--- config.mk ---
export PLATFORM = asap7
export DESIGN_NAME = seg7_scan_ctrl
export DESIGN_NICKNAME = d
export VERILOG_FILES = /design/src/rtl/seg7_scan_ctrl.sv
export SDC_FILE = /design/constraint.sdc
export NUM_CORES = 1
export LEC_CHECK = 0
export BUFFER_PORTS_ARGS = -buffer_cell BUFx3_ASAP7_75t_R
export CAP_MARGIN = 0
export CORE_ASPECT_RATIO = 0.7
export CORE_MARGIN = 2
export CORE_UTILIZATION = 53
export CORNER = TC
export CTS_BUF_LIST = BUFx2_ASAP7_75t_R
export CTS_CLUSTER_SIZE = 28
export DETAILED_ROUTE_END_ITERATION = 8
export GPL_TIMING_DRIVEN = 0
export HOLD_SLACK_MARGIN = 8.0
export PLACE_DENSITY = 0.83
export REMOVE_ABC_BUFFERS = 1
export SLEW_MARGIN = 20
export SYNTH_ARGS = -nofsm -noshare
export SYNTH_HDL_FRONTEND = slang
export SYNTH_SLANG_ARGS = --single-unit
--- constraint.sdc ---
# times in ps, capacitances in fF
create_clock -name i_clk -period 390 [get_ports i_clk]
set_input_delay 117 -clock i_clk [delete_from_list [all_inputs] [get_ports i_clk]]
set_output_delay 117 -clock i_clk [all_outputs]
set_load 1 [all_outputs]
--- src/rtl/seg7_scan_ctrl.sv ---
// Time-multiplexed 7-segment scan controller: sequences digit anodes with blank gaps,
// presents one frame-stable 4-bit code per digit and blinks masked digits.
module seg7_scan_ctrl #(
  parameter int NUM_DIGITS   = 8,
  parameter int DWELL_CYCLES = 1000,
  parameter int BLANK_CYCLES = 50,
  parameter int BLINK_FRAMES = 64
) (
  input  logic                    i_clk,
  input  logic                    i_reset,
  input  logic                    i_en,
  input  logic [4*NUM_DIGITS-1:0] i_digits_in,
  input  logic [NUM_DIGITS-1:0]   i_blink_mask,
  output logic [3:0]              o_hex_out,
  output logic [NUM_DIGITS-1:0]   o_anode_n,
  output logic                    o_frame_done
);

  localparam int CNT_MAX = (DWELL_CYCLES > BLANK_CYCLES) ? DWELL_CYCLES : BLANK_CYCLES;
  localparam int CNT_W   = (CNT_MAX > 1) ? $clog2(CNT_MAX) : 1;
  localparam int IDX_W   = $clog2(NUM_DIGITS);
  localparam int FRM_W   = $clog2(BLINK_FRAMES) + 1;

  localparam logic [CNT_W-1:0] DWELL_LAST = CNT_W'(DWELL_CYCLES - 1);
  localparam logic [CNT_W-1:0] BLANK_LAST = CNT_W'(BLANK_CYCLES - 1);
  localparam logic [IDX_W-1:0] IDX_LAST   = IDX_W'(NUM_DIGITS - 1);
  localparam logic [FRM_W-1:0] FRM_LAST   = FRM_W'(BLINK_FRAMES - 1);

  typedef enum logic {
    ST_BLANK = 1'b0,
    ST_SHOW  = 1'b1
  } state_t;

  state_t           r_state;
  logic [IDX_W-1:0] r_idx;
  logic [CNT_W-1:0] r_cnt;
  logic [FRM_W-1:0] r_frameCnt;
  logic             r_blinkPhase;
  logic [3:0]       r_snap [NUM_DIGITS];

  state_t                w_stateNext;
  logic [IDX_W-1:0]      w_idxNext;
  logic [CNT_W-1:0]      w_cntNext;
  logic                  w_frameEnd;
  logic                  w_capture;
  logic [3:0]            w_snapNext [NUM_DIGITS];
  logic [NUM_DIGITS-1:0] w_anodeNext;
  logic [3:0]            w_hexNext;
  logic                  w_frameDoneNext;

  always_ff @(posedge i_clk) begin
    if (i_reset) begin
      r_state <= ST_BLANK;
      r_idx   <= '0;
      r_cnt   <= '0;
    end else begin
      r_state <= w_stateNext;
      r_idx   <= w_idxNext;
      r_cnt   <= w_cntNext;
    end
  end

  // Outputs are computed from the next state so the registered outputs line up with it.
  always_comb begin
    w_stateNext     = r_state;
    w_idxNext       = r_idx;
    w_cntNext       = r_cnt + CNT_W'(1);
    w_frameEnd      = 1'b0;
    w_capture       = 1'b0;
    w_anodeNext     = '1;
    w_hexNext       = 4'hF;
    w_frameDoneNext = 1'b0;

    if (!i_en) begin
      w_stateNext = ST_BLANK;
      w_idxNext   = '0;
      w_cntNext   = '0;
    end else begin
      w_capture = (r_state == ST_BLANK) && (r_idx == '0) && (r_cnt == '0);
      case (r_state)
        ST_BLANK: begin
          if (r_cnt == BLANK_LAST) begin
            w_stateNext = ST_SHOW;
            w_cntNext   = '0;
          end
        end
        ST_SHOW: begin
          if (r_cnt == DWELL_LAST) begin
            w_stateNext = ST_BLANK;
            w_cntNext   = '0;
            w_idxNext   = (r_idx == IDX_LAST) ? '0 : r_idx + IDX_W'(1);
            w_frameEnd  = (r_idx == IDX_LAST);
          end
        end
        default: begin
          w_stateNext = ST_BLANK;
          w_idxNext   = '0;
          w_cntNext   = '0;
        end
      endcase
    end

    for (int k = 0; k < NUM_DIGITS; k++) begin
      w_snapNext[k] = w_capture ? i_digits_in[4*k +: 4] : r_snap[k];
    end

    if (w_stateNext == ST_SHOW) begin
      w_anodeNext[w_idxNext] = 1'b0;
      w_hexNext = (r_blinkPhase && i_blink_mask[w_idxNext]) ? 4'hF : w_snapNext[w_idxNext];
      w_frameDoneNext = (w_idxNext == IDX_LAST) && (w_cntNext == DWELL_LAST);
    end
  end

  // Whole-frame snapshot keeps a frame from mixing old and new digit values.
  always_ff @(posedge i_clk) begin
    if (i_reset) begin
      for (int k = 0; k < NUM_DIGITS; k++) begin
        r_snap[k] <= 4'hF;
      end
    end else begin
      for (int k = 0; k < NUM_DIGITS; k++) begin
        r_snap[k] <= w_snapNext[k];
      end
    end
  end

  always_ff @(posedge i_clk) begin
    if (i_reset) begin
      r_frameCnt   <= '0;
      r_blinkPhase <= 1'b0;
    end else if (w_frameEnd) begin
      if (r_frameCnt == FRM_LAST) begin
        r_frameCnt   <= '0;
        r_blinkPhase <= ~r_blinkPhase;
      end else begin
        r_frameCnt <= r_frameCnt + FRM_W'(1);
      end
    end
  end

  always_ff @(posedge i_clk) begin
    if (i_reset) begin
      o_anode_n    <= '1;
      o_hex_out    <= 4'hF;
      o_frame_done <= 1'b0;
    end else begin
      o_anode_n    <= w_anodeNext;
      o_hex_out    <= w_hexNext;
      o_frame_done <= w_frameDoneNext;
    end
  end

endmodule

# Word level (Yosys, flattened, before mapping)
# Memory sizes are Yosys's and may differ from the RTL's.
# Cells that the tools add are included.
dict set report totals {
  memories 1
  ff_bits 35
  elab_cells 87
  in_bits 43
  ramBits 32
}
# memory words width rd rd_clocked_by_memory_dff wr line
set memory_table {}
lappend memory_table {r_snap 8 4 8 0 8 39} ;# logic [3:0] r_snap [NUM_DIGITS];
dict set report classes {
  n_addsub 3
  n_reduce_logical 10
  eq_ne 6
  n_lt_le_gt_ge 3
  bitwise 13
  mux 43
}
# operator n
set op_table {}
lappend op_table {{$mux W4} 18}
lappend op_table {{$mux W10} 3}
lappend op_table {{$eq A10 B10 Y1 const B} 2}
lappend op_table {{$pmux W10 S2} 1}
lappend op_table {{$bmux W4 S3} 1}
lappend op_table {{$mux W1} 12}
lappend op_table {{$mux W3} 4}
lappend op_table {{$add A10 B1 Y10 const B} 1}
lappend op_table {{$eq A10 B6 Y1 const B} 1}
lappend op_table {{$logic_not A10 Y1} 1}
lappend op_table {{$not A8 Y8} 1}
lappend op_table {{$or A1 B1 Y1} 8}
lappend op_table {{$add A7 B1 Y7 const B} 1}
lappend op_table {{$eq A7 B6 Y1 const B} 1}
lappend op_table {{$mux W7} 1}
lappend op_table {{$eq A3 B3 Y1 const B} 2}
lappend op_table {{$logic_and A1 B1 Y1} 5}
lappend op_table {{$ge A4 B4 Y1 const B} 1}
lappend op_table {{$lt A3 B4 Y1 const B} 1}
lappend op_table {{$not A3 Y4} 1}
lappend op_table {{$add A3 B1 Y3 const B} 1}
lappend op_table {{$bmux W1 S3} 1}
lappend op_table {{$demux W1 S3} 1}
lappend op_table {{$ge A3 B1 Y1 const B} 1}
lappend op_table {{other kinds (6)} 8}

# Longest topological paths before layout
dict set report logic_depth {
  ltp_word 10
  mapped_depth 10
}

# Worst setup path after synthesis
# No wires, ideal clock.
dict set report synth_path {
  kind {input -> register}
  startpoint {input i_en}
  endpoint {register o_hex_out[0]}
  arrival_time_ps 397.2
  path_slack_ps -14.1
  path_stages 9
  path_buffers 2
  required_time_ps 383.1
  cell_sequence {BUFx2 > AND4x1 > AND5x1 > NAND2x1 > BUFx2 > AO21x1 > OA21x2 > AO32x1 > OR4x1}
}
dict set report synth_via {
  elab_chain_len 5
}
# element line
set synth_lines {}
lappend synth_lines {{from (decl)} 11} ;# input logic i_en,
lappend synth_lines {{$mux W1 / $mux W3 (equally long branches)} 74} ;# if (!i_en) begin
lappend synth_lines {{$mux W4, or another cell as far along} 104} ;# w_snapNext[k] = w_capture ? i_digits_in[4*k +: 4] : r_snap[k];
lappend synth_lines {{$bmux W4 S3 / $mux W1 (equally long branches)} 109} ;# w_hexNext = (r_blinkPhase && i_blink_mask[w_idxNext]) ? 4'hF : w_snapNext[w_idxNext];
lappend synth_lines {{$mux W4 (implied by the code) / $logic_and A1 B1 Y1 (equally long branches)} 109}
lappend synth_lines {{$mux W4 (implied by the code) / $reduce_or A3 Y1 (equally long branches)} --}
lappend synth_lines {{to (signal assigned)} 148} ;# o_hex_out <= w_hexNext;
lappend synth_lines {{to (decl)} 14} ;# output logic [3:0] o_hex_out,
# Parallel ways exist; a longest one is shown, timed or not. The select of a mux whose other input is x is not followed.
# A chain may end at the register's enable or synchronous reset.

# Final worst setup path
dict set report layout_path {
  startpoint {register r_cnt[4]}
  endpoint {register o_hex_out[2]}
}
dict set report layout_via {
  elab_chain_len 8
}
# element line
set layout_lines {}
lappend layout_lines {{from (decl)} 36} ;# logic [CNT_W-1:0] r_cnt;
lappend layout_lines {{from (signal assigned)} 59} ;# r_cnt <= w_cntNext;
lappend layout_lines {{$eq A10 B10 Y1} 88} ;# if (r_cnt == DWELL_LAST) begin
lappend layout_lines {{$mux W3} 88}
lappend layout_lines {{$mux W3} 80} ;# case (r_state)
lappend layout_lines {{$mux W3} 74}
lappend layout_lines {{$bmux W1 S3 / $not A3 Y4 (equally long branches)} 109}
lappend layout_lines {{$mux W1 (implied by the code) / $bmux W4 S3 (equally long branches)} 109}
lappend layout_lines {{$logic_and A1 B1 Y1 / $mux W4 (equally long branches)} 109}
lappend layout_lines {{$reduce_or A3 Y1 (no source line) / $mux W4 (equally long branches)} --}
# Parallel ways exist; a longest one is shown, timed or not. The select of a mux whose other input is x is not followed.

==> impl.org <==
** Yosys
- Synthesized flop and latch total :: 67
- For this run, the register share of the synthesized area comes to 0.4036.
- Most used flip-flop cell after synthesis :: DFFHQNx1
- Xor and xnor area share after synthesis :: 0.01988
- Adder-cell share of the synthesized area :: 0
- Library cells used by synthesis :: 28
- The complex-gate fraction of the synthesized area is 0.1928.
- For this run, the number of Yosys warnings is 1.
- Share of flip-flops with an asynchronous set or reset after synthesis :: 0
- Most frequent cells after synthesis :: DFFHQNx1 (67), INVx1 (47), AO21x1 (46)
- Share of Yosys cell area claimed by the top area cell type :: 0.4036
- Post-Syn Area :: 48.41 um2
- Simple logic cell fraction of the synthesized area :: 0.3012
- Dominant combinational cell family by area after synthesis :: simple AND/OR/NAND/NOR gates
- Of all cell types, the one taking the most synthesized area is DFFHQNx1.
- Gate count of the mapped netlist :: 394
- Dividing the synthesized area by the synthesized cell count gives 0.1229 um2.
- By area the synthesized netlist is led by DFFHQNx1 (40%), AO21x1 (8.3%), NAND2x1 (7.0%).
- DFFHQNx1 is the most common cell in the netlist.

** Pwr
- Power per cell area :: 6674 nW/um2
- Leakage dissipation :: 51.47 nW
- Across the VDD grid, the largest voltage drop is 2.027 mV.
- The design draws 368.7 uW.

** Setup path
- Crit-path max FO :: 11
- The slowest stage of the critical path belongs to the cell DFFHQNx1.
- Worst path required time :: 450 ps
- Endpoint type of the worst setup path :: flip-flop
- Critical Path Max Stage Delay :: 84 ps
- Worst setup path class :: reg -> reg
- Arrival time at the worst endpoint :: 444 ps
- Cell-by-cell listing of the critical path :: AND4x1 > AND5x1 > NAND2x1 > OR2x2 > OA211x2 > AO22x1 > OR4x1
- STA classifies the critical path startpoint as a flip-flop.

** Clock network
- The clock net in this run drives a total of 67 sinks.
- Clock Pin Slew Worst Setup and Hold Paths :: 34 ps
- At the later pin of the worst-skew pair, clock insertion delay measures 64 ps.
- TritonCTS built the clock tree.
- H-tree levels :: 3
- CTS max path bufs :: 2
- TritonCTS created 9 clock buffers.
- Clock tree synthesis selected as its root buffer the cell BUFx2.

** Placed design
- Total placed cells including tap cells :: 488
- Worst Setup Slack post-DPL :: -63.74 ps
- Final weighted congestion of routability-driven global placement :: 0.6119
- The HPWL after detailed placement is 732.7 um.
- IO buf count :: 55

** Worst hold path
- Worst min-delay path category :: reg -> reg

** Finish
- Of the cells placed in the final design, the portion with a size suffix greater than 1 is 0.3800.
- Relative to the synthesized area, the layout overhead comes to 14.13%.
- The net count of the finished layout is 489.
- For this run, the number of standard cells in the final layout without fillers is 508.
- 0 antenna diodes ended up in the layout.
- Fill cells in the final layout number 478.
- At the end of the flow the core is filled with cells to 0.6222.

** Floorplanning
- The die covers 185.0 um2.
- After floorplanning, the core was divided into 29 placement rows.
- Chip width :: 15.42 um
- The initial utilization of the core area, before any placement, comes to 0.5452.
- In this run the standard cell core region covers 88.79 um2.
- DIE HEIGHT :: 12.00 um
- For this design the top-level I/O count stands at 56.

** Global route
- The via count of the first global-routing pass came to 3,281.
- The first global-routing pass estimated 1571 um of wire.
- Overflow after GRT :: 0
- Entering global routing, the biggest net connects 34 pins.
- Combined global-route utilization of all metal layers :: 0.06411

** Drt
- Number of remaining DRC errors :: 0
- M3 Routed Length :: 413 um
- In the routed layout, each cell is associated on average with a via count of 6.941.
- For this run, the detailed router's first-pass iteration total came to 4.
- Antenna Violating Nets Remaining :: 0
- The detailed router put a total of 396 um of wire on M2.
- Routed wire length per instance :: 1.927 um
- In this run, the number of DRC markers left after iteration 0 of detailed routing was 75.
- DRT Wirelength :: 979 um
- Total M4 wirelength after detailed routing :: 131 um
- The routed layout has 3,526 vias.

** STA
- Worst slew margin relative to its limit :: 0.6790
- Setup violations remaining at the end of the flow were counted as 0.
- Adding up every negative setup slack in the final design gives 0 ps.
- Dividing the final minimum period by the clock period gives 0.9850.
- The clock period could shrink to 384.2 ps.
- Post-route clock skew :: 6.840 ps
- Worst Setup Slack, final :: 5.836 ps
- Setup repair after global routing left no endpoint under its margin.
- The hold violation count in the final report is 0.
- Final count of pins violating max slew :: 0
- At the pin with the least slew margin, the transition time is 102.7 ps.
- Static timing analysis puts the maximum clock frequency at 2603 MHz.

** Status
- The run finished with clean final reports.

** Run
- Total of max-cap violations :: 0
[what timing repair did]
item,CTS,global route
pin swaps,0,1
hold buffers,0,0
setup buffers,1,4
endpoints found under the setup margin,10,4
resized for setup,3,6
[logic make-up (layout without fill, tap and decap cells)]
group	count (synthesis)	in the layout
AO/OA/AOI/OAI	93	93
flip-flops	67	67
buffers and inverters	69	125
AND/OR/NAND/NOR	159	159
XOR/XNOR	6	6
[per-layer routing]
layer,GRT usage,share of wire,vias to the layer above
M7,0,0,-
M6,0,0,0
M5,0.01915,0.038,0
M4,0.03272,0.13,36
M1,-,-,1434
M2,0.1518,0.40,1821
M3,0.1107,0.42,235
[where the power goes]
part | switching, mW | internal, mW | leakage [nW]
Sequential | 0.00293 | 0.210 | 14.9
Combinational | 0.0236 | 0.0315 | 35.6
Clock | 0.0725 | 0.0284 | 1.02
Total | 0.0991 | 0.270 | 51.5
[final timing paths]
check | from | end | slack, ps | cells past startpoint
worst max register to register | r_cnt[4] | o_hex_out[2] | 6 | 7
worst max-delay path | r_cnt[4] | o_hex_out[2] | 6 | 7
worst min-delay path | r_frameCnt[6] | r_frameCnt[6] | 64 | 2
worst min register to register | r_frameCnt[6] | r_frameCnt[6] | 64 | 2
[worst max-delay path: cells and delay by family (launching register included)]
family	cells	cell delay, ps
AOI/OAI and AO/OA	2	63
DFF	1	84
and+or+nand+nor	5	232
[sequential cells by signal, indices dropped and copies added (netlist names)]
signal        count
r_snap           32
r_cnt            10
o_anode_n         8
r_frameCnt        7
o_hex_out         4
r_idx             3
o_frame_done      1
r_blinkPhase      1
r_state           1
[cell usage in the layout, fill, tap and decap left out, drive strengths merged, types with 5 or more instances in the layout]
| cell | instances |
|---|---|
| DFFHQN | 67 |
| OR3 | 21 |
| AO21 | 46 |
| OAI21 | 10 |
| OR2 | 35 |
| OR5 | 5 |
| OA21 | 22 |
| NAND2 | 39 |
| INV | 53 |
| AND2 | 13 |
| OR4 | 9 |
| AND4 | 6 |
| BUF | 72 |
| AND3 | 24 |
| AO32 | 6 |
| OA211 | 6 |
[area by class of cell]
cell class	count	area, um2	area share
clock inverters	6	0.4082	0.007390
well taps	58	1.691	0.03061
repair buffers	63	5.686	0.1029
clock buffers	9	0.6561	0.01188
multi-input cells	258	25.14	0.4550
inverters	47	2.056	0.03721
flip-flops and latches	67	19.61	0.3550
[metrics by stage]
step	hold WS [ps]	instance area, um2
after floorplan	62.50	46.47
after global placement	63.80	52.97
after detailed placement	64.62	53.41
after CTS	63.68	54.65
after global routing	67.57	55.24
final	64.04	55.24
No activity file was read; power rests on OpenSTA's default activity.
